## src/rtl/arbiter8_rr_if.sv

```systemverilog
// Request/grant bundle for the 8-way round-robin arbiter; all signals active-low except oGntId/oValid/oTimeout.
// master drives requests and enable, slave (the arbiter) drives the registered grant outputs.
interface arbiter8_rr_if;
  logic       iEI;
  logic [7:0] iReq;
  logic [7:0] oGnt;
  logic [2:0] oGntId;
  logic       oValid;
  logic       oEO;
  logic       oTimeout;

  modport master (
    output iEI, iReq,
    input  oGnt, oGntId, oValid, oEO, oTimeout
  );

  modport slave (
    input  iEI, iReq,
    output oGnt, oGntId, oValid, oEO, oTimeout
  );
endinterface

```

## src/rtl/arbiter8_rr.sv

```systemverilog
// 8-way descending round-robin arbiter, registered outputs, 1-cycle grant latency; no preemption, grantee holds until it drops.
// Optional grant watchdog enabled by defining ARB_TIMEOUT_EN (forced release after 16 held cycles).
module arbiter8_rr (
  input  logic          iClk,
  input  logic          iRst_n,
  arbiter8_rr_if.slave  bus
);

  typedef enum logic [1:0] {
    ST_IDLE  = 2'd0,
    ST_GRANT = 2'd1,
    ST_REL   = 2'd2
  } state_t;

  state_t     state_q, state_d;
  logic [7:0] gnt_q, gnt_d;
  logic [2:0] gnt_id_q, gnt_id_d;
  logic       valid_q, valid_d;
  logic       eo_q, eo_d;
  logic [2:0] last_q, last_d;
  logic       timeout_d;

  logic       pick_found;
  logic [2:0] pick_id;
  logic [2:0] probe;
  logic       idle_quiet;

`ifdef ARB_TIMEOUT_EN
  logic [3:0] cnt_q, cnt_d;
  logic       timeout_q;
`endif

  // Search starts one below the last grantee and walks downward with wrap.
  always_comb begin
    pick_found = 1'b0;
    pick_id    = 3'd0;
    probe      = 3'd0;
    for (int k = 1; k <= 8; k++) begin
      probe = last_q - 3'(k);
      if (!pick_found && !bus.iReq[probe]) begin
        pick_found = 1'b1;
        pick_id    = probe;
      end
    end
  end

  assign idle_quiet = !bus.iEI && (bus.iReq == 8'hFF);

  always_comb begin
    state_d   = state_q;
    gnt_d     = gnt_q;
    gnt_id_d  = gnt_id_q;
    valid_d   = valid_q;
    eo_d      = eo_q;
    last_d    = last_q;
    timeout_d = 1'b0;
`ifdef ARB_TIMEOUT_EN
    cnt_d     = cnt_q;
`endif
    case (state_q)
      ST_IDLE: begin
        if (!bus.iEI && pick_found) begin
          state_d  = ST_GRANT;
          gnt_id_d = pick_id;
          gnt_d    = ~(8'd1 << pick_id);
          valid_d  = 1'b1;
          eo_d     = 1'b1;
`ifdef ARB_TIMEOUT_EN
          cnt_d    = 4'd0;
`endif
        end else begin
          eo_d = !idle_quiet;
        end
      end
      ST_GRANT: begin
        if (bus.iReq[gnt_id_q] || bus.iEI) begin
          state_d = ST_REL;
          gnt_d   = 8'hFF;
          valid_d = 1'b0;
`ifdef ARB_TIMEOUT_EN
        end else if (cnt_q == 4'hF) begin
          state_d   = ST_REL;
          gnt_d     = 8'hFF;
          valid_d   = 1'b0;
          timeout_d = 1'b1;
        end else begin
          cnt_d = cnt_q + 4'd1;
`endif
        end
      end
      ST_REL: begin
        // Releasing grantee becomes lowest priority for the next search.
        state_d = ST_IDLE;
        last_d  = gnt_id_q;
        eo_d    = !idle_quiet;
      end
      default: begin
        state_d = ST_IDLE;
        gnt_d   = 8'hFF;
        valid_d = 1'b0;
        eo_d    = 1'b1;
      end
    endcase
  end

  always_ff @(posedge iClk) begin
    if (!iRst_n) begin
      state_q  <= ST_IDLE;
      gnt_q    <= 8'hFF;
      gnt_id_q <= 3'd0;
      valid_q  <= 1'b0;
      eo_q     <= 1'b1;
      last_q   <= 3'd0;
    end else begin
      state_q  <= state_d;
      gnt_q    <= gnt_d;
      gnt_id_q <= gnt_id_d;
      valid_q  <= valid_d;
      eo_q     <= eo_d;
      last_q   <= last_d;
    end
  end

`ifdef ARB_TIMEOUT_EN
  always_ff @(posedge iClk) begin
    if (!iRst_n) begin
      cnt_q     <= 4'd0;
      timeout_q <= 1'b0;
    end else begin
      cnt_q     <= cnt_d;
      timeout_q <= timeout_d;
    end
  end

  assign bus.oTimeout = timeout_q;
`else
  assign bus.oTimeout = 1'b0;
`endif

  assign bus.oGnt   = gnt_q;
  assign bus.oGntId = gnt_id_q;
  assign bus.oValid = valid_q;
  assign bus.oEO    = eo_q;

endmodule

```

## src/flat_wrapper.sv

```systemverilog
// flat-port wrapper written by rule: the top's interface ports become plain ports
module arbiter8_rr_flat 
  (iClk, iRst_n, bus_iEI, bus_iReq, bus_oGnt, bus_oGntId, bus_oValid, bus_oEO, bus_oTimeout);
  arbiter8_rr_if bus_i ();
  input  logic iClk;
  input  logic iRst_n;
  input wire logic [$bits(bus_i.iEI)-1:0] bus_iEI;
  input wire logic [$bits(bus_i.iReq)-1:0] bus_iReq;
  output wire logic [$bits(bus_i.oGnt)-1:0] bus_oGnt;
  output wire logic [$bits(bus_i.oGntId)-1:0] bus_oGntId;
  output wire logic [$bits(bus_i.oValid)-1:0] bus_oValid;
  output wire logic [$bits(bus_i.oEO)-1:0] bus_oEO;
  output wire logic [$bits(bus_i.oTimeout)-1:0] bus_oTimeout;
  assign bus_i.iEI = bus_iEI;
  assign bus_i.iReq = bus_iReq;
  assign bus_oGnt = bus_i.oGnt;
  assign bus_oGntId = bus_i.oGntId;
  assign bus_oValid = bus_i.oValid;
  assign bus_oEO = bus_i.oEO;
  assign bus_oTimeout = bus_i.oTimeout;
  arbiter8_rr u_core (.iClk(iClk), .iRst_n(iRst_n), .bus(bus_i));
endmodule
```

## config.mk

```make
export PLATFORM = ihp-sg13g2
export DESIGN_NAME = arbiter8_rr_flat
export DESIGN_NICKNAME = d
export VERILOG_FILES = /design/src/rtl/arbiter8_rr_if.sv /design/src/rtl/arbiter8_rr.sv /design/src/flat_wrapper.sv
export SDC_FILE = /design/constraint.sdc
export NUM_CORES = 1
export LEC_CHECK = 0
export BUFFER_PORTS_ARGS = -buffer_cell sg13g2_buf_2
export CAP_MARGIN = 20
export CORE_ASPECT_RATIO = 1.1
export CORE_UTILIZATION = 50
export CTS_CLUSTER_SIZE = 7
export DETAILED_ROUTE_END_ITERATION = 8
export PLACE_DENSITY = 0.73
export SLEW_MARGIN = 0
export SYNTH_ARGS = -nofsm -noshare
export SYNTH_HDL_FRONTEND = slang
export SYNTH_SLANG_ARGS = --single-unit
```

## constraint.sdc

```tcl
create_clock -name iClk -period 1.6 [get_ports iClk]
set_input_delay 0.4 -clock iClk [delete_from_list [all_inputs] [get_ports iClk]]
set_output_delay 0.4 -clock iClk [all_outputs]
set_load 0.005 [all_outputs]
```

# Word level (Yosys, flattened, before mapping)
# Cells that the tools add are included.
[classes]
n_addsub = 7
n_lt_le_gt_ge = 9
n_eq_ne = 5
shift = 1
muxes = 45
bitwise = 2
reduce_logical = 29
[op_table]
columns = ["cell", "count"]
rows = [
  ["$lt 3x4->1 const B", 9],
  ["$bmux 1 s3", 9],
  ["$mux 3", 8],
  ["$pmux 8 s3", 1],
  ["$mux 1", 20],
  ["$mux 8", 2],
  ["$logic_not 1->1", 15],
  ["$sub 3x3->3 const B", 4],
  ["$logic_and 1x1->1", 9],
  ["$eq 8x8->1 const B", 1],
  ["$not 8->8", 1],
  ["$shl 1x3->8 const A", 1],
  ["$pmux 1 s3", 2],
  ["$sub 3x2->3 const B", 2],
  ["$mux 2", 2],
  ["$ne 2x1->1 const B", 2],
  ["$pmux 2 s2", 1],
  ["$reduce_and 2->1", 2],
  ["$reduce_and 3->1", 1],
  ["$sub 3x1->3 const B", 1],
  ["$eq 2x1->1 const B", 1],
  ["$eq 2x2->1 const B", 1],
  ["$logic_not 2->1", 1],
  ["$logic_or 1x1->1", 1],
  ["$not 1->1", 1],
]
[totals]
ff_bits = 18
input_bits = 11
output_inout_bits = 14
wordCells = 104

# Logic depth before layout (Yosys ltp)
# Gate-level depths: netlist (run 1).
[depth]
ltp_word = 28
ltp_mapped = 10

# Worst setup path after synthesis (run 1)
# No wires, ideal clock.
[synth_path]
kind = "input to register"
start = "input bus_iReq[4]"
end = "register u_core.gnt_q[1], in the netlist u_core.bus.oGnt[1]"
setup_ns = 0.129
arrival_time_ns = 1.524
required_ns = 1.471
slack_ns = -0.053
path_stages = 9
path_buffers = 1
path_cell_list = "buf_4 mux2_2 mux4_1 nand2_2 nor4_1 nor3_1 a21oi_1 and4_1 a22oi_1"
[synth_between]
elab_chain_len = 27
elab_cells_between_ends = 63
[synth_lines]
columns = ["item", "line", "rtl"]
rows = [
  ["from (decl)", "flat_wrapper.sv:8", "input wire logic [$bits(bus_i.iReq)-1:0] bus_iReq;"],
  ["$bmux 1 s3", "arbiter8_rr.sv:40", "if (!pick_found && !bus.iReq[probe]) begin"],
  ["$mux 1 (not written as such)", "arbiter8_rr.sv:40", ""],
  ["$logic_not 1->1", "arbiter8_rr.sv:40", ""],
  ["$logic_and 1x1->1", "arbiter8_rr.sv:40", ""],
  ["$mux 1", "arbiter8_rr.sv:40", ""],
  ["$logic_not 1->1", "arbiter8_rr.sv:40", ""],
  ["$logic_and 1x1->1", "arbiter8_rr.sv:40", ""],
  ["$mux 1", "arbiter8_rr.sv:40", ""],
  ["[... 11 more ...]", "-", ""],
  ["$mux 1", "arbiter8_rr.sv:40", ""],
  ["$logic_not 1->1", "arbiter8_rr.sv:40", ""],
  ["$logic_and 1x1->1", "arbiter8_rr.sv:40", ""],
  ["$mux 3", "arbiter8_rr.sv:40", ""],
  ["$shl 1x3->8", "arbiter8_rr.sv:65", "gnt_d = ~(8'd1 << pick_id);"],
  ["$not 8->8", "arbiter8_rr.sv:65", ""],
  ["$mux 8", "arbiter8_rr.sv:62", "if (!bus.iEI && pick_found) begin"],
  ["$pmux 8 s3", "arbiter8_rr.sv:60", "case (state_q)"],
  ["to (signal assigned)", "arbiter8_rr.sv:116", "gnt_q <= gnt_d;"],
  ["to (decl)", "arbiter8_rr.sv:16", "logic [7:0] gnt_q, gnt_d;"],
]
# Several ways; a longest one is shown, not always the timed one. The select of a mux whose other input is x is not followed.
# A chain may end at the register's enable or synchronous reset.

# Worst setup path in the final report (run 1)
[layout_path]
start = "register u_core.last_q[0]"
end = "register u_core.gnt_q[4], in the netlist u_core.bus.oGnt[4]"
[layout_between]
elab_chain_len = 28
elab_cells_between_ends = 66
[layout_lines]
columns = ["item", "line", "rtl"]
rows = [
  ["from (decl)", "arbiter8_rr.sv:20", "logic [2:0] last_q, last_d;"],
  ["from (signal assigned)", "arbiter8_rr.sv:120", "last_q <= last_d;"],
  ["$sub 3x2->3", "arbiter8_rr.sv:39", "probe = last_q - 3'(k);"],
  ["$bmux 1 s3", "arbiter8_rr.sv:40", ""],
  ["$mux 1 (not written as such)", "arbiter8_rr.sv:40", ""],
  ["$logic_not 1->1", "arbiter8_rr.sv:40", ""],
  ["$logic_and 1x1->1", "arbiter8_rr.sv:40", ""],
  ["$mux 1", "arbiter8_rr.sv:40", ""],
  ["$logic_not 1->1", "arbiter8_rr.sv:40", ""],
  ["$logic_and 1x1->1", "arbiter8_rr.sv:40", ""],
  ["[... 12 more ...]", "-", ""],
  ["$mux 1", "arbiter8_rr.sv:40", ""],
  ["$logic_not 1->1", "arbiter8_rr.sv:40", ""],
  ["$logic_and 1x1->1", "arbiter8_rr.sv:40", ""],
  ["$mux 3", "arbiter8_rr.sv:40", ""],
  ["$shl 1x3->8", "arbiter8_rr.sv:65", ""],
  ["$not 8->8", "arbiter8_rr.sv:65", ""],
  ["$mux 8", "arbiter8_rr.sv:62", ""],
  ["$pmux 8 s3", "arbiter8_rr.sv:60", ""],
]
# Several ways; a longest one is shown, not always the timed one. The select of a mux whose other input is x is not followed.

==> flow_metrics.tcl, run 1 <==
set metrics [dict create \
    status "finished, violations left" \
    violations "negative setup slack" \
    crit_buf_inv 3 \
    drive_above_1_share_pct 24.0 \
    synth_comb_area_leader "multiplexers" \
    h-tree-depth 2 \
    cp_slowest_cell "mux2_2" \
    synthMuxAreaShare_pct 22.7 \
    synth_cells 196 \
    crit_family "multiplexers" \
    p_int_w 0.000848 \
    grt-busiest-layer "Metal2" \
    cts.path.max_buffers 2 \
    drt_iter0_markers 104 \
    total_power_w 0.00110 \
    rsz0062_at_grt "true" \
    p_leak_nw 140 \
    combPwrFrac_pct 23.2 \
    core_um2 5910 \
    avgSynthCellArea_um2 15.8 \
    regArea_um2 887 \
    worstPathCellList "buf_8 > mux2_2 > mux2_1 > mux2_1 > nand4_1 > buf_2 > o21ai_1 > nand3b_1 > buf_4 > nor3_2 > a22oi_1" \
    grt_pass1_wl_um 10600 \
    finalClockSkew_ns 0.00274 \
    yosysSeqAreaShare_pct 28.5 \
    synth_xor_area_share_pct 0.468 \
    antenna_cells 0 \
    clk_pin_slew_ns 0.04 \
    routed_via_density 5.90 \
    grt_pass1_vias 1793 \
    synthDistinctLibCells 35 \
    slew_headroom_pct 91.1 \
    nFillCells 292 \
    use_metal2_pct 19.6 \
    place_congestion 0.465 \
    critPathLaunchType "flop" \
    die_width_um 110 \
    grtUsagemetal3_pct 9.94 \
    numCtsBuffers 5 \
    via_count 1846 \
    hold_viol_final 0 \
    seq_power_share_pct 56.2 \
    wl_per_cell_um 21.1 \
    drt_wl_total_um 6590 \
    layout_common_cells "61 x buf_1, 39 x buf_2, 22 x inv_1" \
    fmax_mhz 607 \
    finalSetupViolations 12 \
    io_pins 25 \
    root_buffer "buf_4" \
    placementRows 21 \
    netSwitchingFraction_pct 22.8 \
    dp_hpwl_um 5110 \
    multi_input_area_um2 1900 \
    postPlaceCellArea_um2 3770 \
    peakVddDrop_v 0.00503 \
    clkPwrFrac_pct 20.5 \
    p_switching_w 0.000251 \
    postRouteAntennaNets 0 \
    power_density_nw_per_um2 271 \
    synth_seq_cells 18 \
    slowest_delay_ns 0.22 \
    drv_slew 0 \
    fin_tns_setup_ns -0.389 \
    first_pass_iters 4 \
    hold_class "flop to flop" \
    initial_utilization_pct 52.5 \
    nets 324 \
    grt_max_degree 9 \
    clock_latency_ns 0.19 \
    overflow 0 \
    max_cap_violations 0 \
    final_area_um2 4050 \
    grt_usage_pct 7.09 \
    crit_path_end_kind "flop" \
    synth_compound_area_share_pct 15.6 \
    netlist_area_um2 3100 \
    syn_to_final_growth_pct 30.6 \
    worst_slew_pin_slew_ns 0.223 \
    drv_fanout 0 \
    fin_ws_ns -0.0473 \
    cts.sinks 18 \
    synthFlopType "dfrbpq_1" \
    min_period_ns 1.65 \
    critPathKind "flop to flop" \
    cts_tree "built" \
    chipHeight_um 118 \
    dieArea_um2 12900 \
    antenna_found_initial 0 \
    grt_use_metal4_pct 0.149 \
    period_share_pct 103 \
    cts_hold_buffers 0 \
    ys_warn_count 1 \
    drc 0 \
    cp_data_required_time_ns 1.66 \
    synthSimpleGateAreaFrac_pct 20.3 \
    path_max_fanout 8 \
    io_buffers 23 \
    critPathArrivalTime_ns 1.71 \
    cp_common_cell "mux2_1" \
    final_common_cell "buf_1" \
    well_tap_count 0 \
]
[Yosys cell counts (5+ instances only)]
| cell | instances | area, µm² |
|---|---|---|
| nand4_1 | 6 | 65.3 |
| inv_1 | 21 | 114 |
| a22oi_1 | 12 | 130 |
| nor3_1 | 7 | 63.5 |
| nand3_1 | 8 | 72.6 |
| nand2_1 | 10 | 72.6 |
| dfrbpq_1 | 18 | 882 |
| mux2_1 | 6 | 109 |
| mux2_2 | 5 | 99.8 |
| nor2_1 | 10 | 72.6 |
| o21ai_1 | 15 | 136 |
| a21oi_1 | 12 | 109 |
| mux4_1 | 13 | 495 |
| buf_4 | 5 | 72.6 |
| nand2b_1 | 9 | 81.6 |
[worst min-delay path: stages (launching register included)]
cell      delay [ns]
dfrbpq_1        0.18
inv_1           0.03
a22oi_1         0.04
[power by group through the flow]
stage | Sequential, W | Clock [W] | Combinational, W
2_1_floorplan | 0.000620 | 0 | 0.000151
3_3_place_gp | 0.000622 | 0 | 0.000224
3_5_place_dp | 0.000623 | 0 | 0.000227
4_1_cts | 0.000617 | 0.000229 | 0.000240
5_1_grt | 0.000619 | 0.000243 | 0.000280
6_report | 0.000618 | 0.000225 | 0.000255
[final timing paths]
| path | start | to | slack [ns] | cells after the start |
|---|---|---|---|---|
| setup / recovery | u_core.last_q[0] | u_core.bus.oGnt[4] | -0.05 | 11 |
| hold / removal | u_core.bus.oGnt[4] | u_core.bus.oGnt[4] | 0.29 | 2 |
| hold reg to reg | u_core.bus.oGnt[4] | u_core.bus.oGnt[4] | 0.29 | 2 |
| setup reg to reg | u_core.last_q[0] | u_core.bus.oGnt[4] | -0.05 | 11 |
[cells by family (layout without fill, tap and decap cells)]
logic type,after synthesis,count (layout)
AO/OA/AOI/OAI,47,47
XOR/XNOR,1,1
buffers and inverters,36,136
flip-flops,18,18
multiplexers,24,24
other,2,19
AND/OR/NAND/NOR,68,68
[flip-flops by register name (all words and copies together) (netlist names)]
signal	count
u_core.bus.oGntId	3
u_core.bus.oValid	1
u_core.bus.oGnt	8
u_core.last_q	3
u_core.state_q	2
u_core.bus.oEO	1
[stage by stage]
stage	util, %	hold WS [ns]	setup WS (ns)	cells
floorplan	-	0.267	-0.00445	213
global placement	63.8	0.277	-0.172	291
detailed placement	63.8	0.281	-0.233	291
CTS	67.3	0.292	-0.0185	310
global route	68.5	0.305	-0.166	313
finish	68.5	0.291	-0.0473	313
[metal layers]
layer | wire [µm] | up-vias
Metal1 | - | 964
Metal2 | 3730 | 831
Metal3 | 2590 | 51
Metal4 | 265 | 0
Metal5 | 0 | -
[what timing repair did]
| item | CTS | global route |
|---|---|---|
| setup endpoints to repair | 11 | 14 |
| pin swaps | 12 | 18 |
| gates resized for setup | 9 | 15 |
| hold endpoints to repair | 0 | 0 |
| setup buffers | 12 | 3 |
[final cells by class]
class                           instances  share of cell area (%)
Multi-Input combinational cell        140                    46.9
Clock inverter                          2                   0.269
Timing Repair Buffer                  106                    22.5
Inverter                               23                    3.23
Sequential cell                        18                    21.9
Clock buffer                            5                    1.79
Tie cell                               19                    3.41
(Power assumes the default switching activity.)
==> inputs of run 2 (changes only) <==
--- a/config.mk
+++ b/config.mk
@@ -5,13 +5,14 @@
 export SDC_FILE = /design/constraint.sdc
 export NUM_CORES = 1
 export LEC_CHECK = 0
+export ABC_AREA = 1
 export BUFFER_PORTS_ARGS = -buffer_cell sg13g2_buf_2
 export CAP_MARGIN = 20
 export CORE_ASPECT_RATIO = 1.1
 export CORE_UTILIZATION = 50
 export CTS_CLUSTER_SIZE = 7
 export DETAILED_ROUTE_END_ITERATION = 8
-export PLACE_DENSITY = 0.73
+export PLACE_DENSITY = 0.74
 export SLEW_MARGIN = 0
 export SYNTH_ARGS = -nofsm -noshare
 export SYNTH_HDL_FRONTEND = slang
==> flow_metrics.tcl, run 2 <==
set metrics [dict create \
    status "finished, violations left" \
    violations "negative setup slack" \
    combPwrFrac_pct 39.4 \
    yosysTopAreaCell "dfrbpq_1" \
    root_buffer "buf_4" \
    postRouteAntennaNets 0 \
    layout_common_cells "77 x nand2_1, 77 x buf_1, 39 x nand3_1" \
    netlist_top_cells_count "99 x nand2_1, 39 x nand3_1, 29 x inv_1, 23 x a21oi_1, 18 x dfrbpq_1" \
    synthFlopType "dfrbpq_1" \
    wl_per_cell_um 17.1 \
    die_width_um 109 \
    h-tree-depth 2 \
    drc 0 \
    critPathKind "flop to flop" \
    cts.path.max_buffers 2 \
    drv_fanout 0 \
    seq_power_share_pct 45.6 \
    fin_util_pct 70.8 \
    cts_tree "built" \
    largest_reg_flops 8 \
    ff2ff_setup_slack_ns -0.17 \
    hold_viol_final 0 \
    nets 410 \
    ys_warn_count 1 \
    antenna_cells 0 \
    period_share_pct 110 \
    placementRows 21 \
    p_leak_nw 124 \
    critPathArrivalTime_ns 1.83 \
    drv_slew 0 \
    initial_utilization_pct 51.9 \
    io_buffers 23 \
    drive_above_1_share_pct 20.3 \
    peakVddDrop_v 0.00587 \
    p_switching_w 0.000455 \
    worst_slew_pin_slew_ns 0.264 \
    finalSetupViolations 14 \
    numCtsBuffers 5 \
    timing.rr.start "u_core.last_q[0]" \
    fmax_mhz 566 \
    path_max_fanout 8 \
    postPlaceCellArea_um2 3720 \
    netSwitchingFraction_pct 31.0 \
    place_inst 372 \
    rsz0062_at_grt "true" \
    power_density_nw_per_um2 355 \
    fin_ws_ns -0.166 \
    clock_latency_ns 0.18 \
    final_area_um2 4130 \
    cts_hold_buffers 0 \
    first_pass_iters 4 \
    grt_pass1_wl_um 10700 \
    p_int_w 0.00101 \
    synth_seq_cells 18 \
    clk_pin_slew_ns 0.04 \
    routed_via_density 5.16 \
    avgSynthCellArea_um2 11.2 \
    yosysTopAreaCellShare_pct 29.2 \
    place_congestion 0.469 \
    fin_cells 399 \
    critPathLaunchType "flop" \
    reg2regPathDepth 17 \
    fin_tns_setup_ns -2.06 \
    crit_path_end_kind "flop" \
    overflow 0 \
    drt_wl_total_um 6810 \
    grt_pass1_vias 1868 \
    crit_end "u_core.bus.oGnt[1]" \
    antenna_found_initial 0 \
    yosysSeqAreaShare_pct 29.2 \
    min_period_ns 1.77 \
    reg2reg_to "u_core.bus.oGnt[1]" \
    via_count 2059 \
    cp_data_required_time_ns 1.67 \
    synthDistinctLibCells 27 \
    crit_start "u_core.last_q[0]" \
    synthTopCellsByArea "dfrbpq_1 29%, nand2_1 24%, nand3_1 12%" \
    io_pins 25 \
    grt_usage_pct 7.32 \
    well_tap_count 0 \
    yosys.cell_count.top_type "nand2_1" \
    finalClockSkew_ns 0.00340 \
    hold_class "flop to flop" \
    cts.sinks 18 \
    netlist_area_um2 3020 \
    dieArea_um2 12700 \
    grt_max_degree 9 \
    dp_hpwl_um 5290 \
    max_cap_violations 0 \
    clkPwrFrac_pct 15.0 \
    chipHeight_um 117 \
    drt_iter0_markers 160 \
    slew_headroom_pct 89.5 \
    core_um2 5830 \
    synth_cells 271 \
    syn_to_final_growth_pct 36.6 \
]
[run 2: how the worst min path moves through the flow]
stage / start / end / slack, ns / cells past startpoint
after floorplan: u_core.bus.oValid / u_core.bus.oValid / 0.29 / 2
final: u_core.bus.oValid / u_core.bus.oValid / 0.31 / 2
after global routing: u_core.bus.oValid / u_core.bus.oValid / 0.34 / 2
after global placement: u_core.bus.oValid / u_core.bus.oValid / 0.29 / 2
after CTS: u_core.bus.oValid / u_core.bus.oValid / 0.32 / 2
after detailed placement: u_core.bus.oValid / u_core.bus.oValid / 0.31 / 2
[run 2: layer usage]
| layer | GRT usage [%] | wire (µm) | vias to the layer above |
|---|---|---|---|
| Metal5 | 0 | 30 | - |
| Metal4 | 0.0377 | 509 | 3 |
| Metal3 | 9.34 | 2450 | 80 |
| Metal2 | 21.6 | 3820 | 853 |
| Metal1 | - | - | 1123 |
[run 2: timing repair]
item                       4_1_cts  5_1_grt
setup endpoints to repair       14       14
setup buffers                   16        4
pin swaps                       16       24
gates resized for setup         30       12
gates cloned                     0        0
[run 2: power by group through the flow]
stage	Clock (W)	Sequential, W	Combinational (W)
floorplan	0	0.000668	0.000319
global placement	0	0.000674	0.000487
global route	0.000245	0.000674	0.000645
finish	0.000220	0.000669	0.000578
detailed placement	0	0.000675	0.000493
CTS	0.000228	0.000669	0.000549
[run 2: stage by stage]
| stage | total power [W] | setup WS, ns | hold WS (ns) |
|---|---|---|---|
| final | 0.00147 | -0.166 | 0.314 |
| after global routing | 0.00156 | -0.322 | 0.341 |
| after CTS | 0.00145 | -0.130 | 0.318 |
| after detailed placement | 0.00117 | -0.253 | 0.310 |
| after global placement | 0.00116 | -0.243 | 0.289 |
| after floorplan | 0.000987 | 0.0532 | 0.285 |
[run 2: cell type report]
cell class              count  area [µm²]
multi-input cells         211        1880
fillers                   327        1700
repair buffers            113         949
flip-flops and latches     18         885
inverters                  31         189
tie cells                  19         138
clock buffers               5        72.6
clock inverters             2        10.9
[run 2: worst max-delay path, cell delays in order (launching register included)]
cell      delay (ns)
dfrbpq_2        0.22
buf_8           0.09
xor2_1          0.12
buf_2           0.12
nand2_1         0.07
nand3_1         0.08
nand2_2         0.09
inv_2           0.04
nand3_1         0.09
nor3_2          0.11
nand3_1         0.14
nand2_1         0.06
nand2_1         0.06
nand3_1         0.10
buf_8           0.12
inv_8           0.03
nand2_1         0.04
nand2_1         0.05
[run 2: cell families (layout without fill, tap and decap cells)]
logic type             count (synthesis)  in the layout  synth area share, %
AO/OA/AOI/OAI                         34             34                 10.3
flip-flops                            18             18                 29.2
XOR/XNOR                               6              6                 2.88
other                                  2             19                0.480
AND/OR/NAND/NOR                      171            171                 45.7
buffers and inverters                 40            151                 11.5
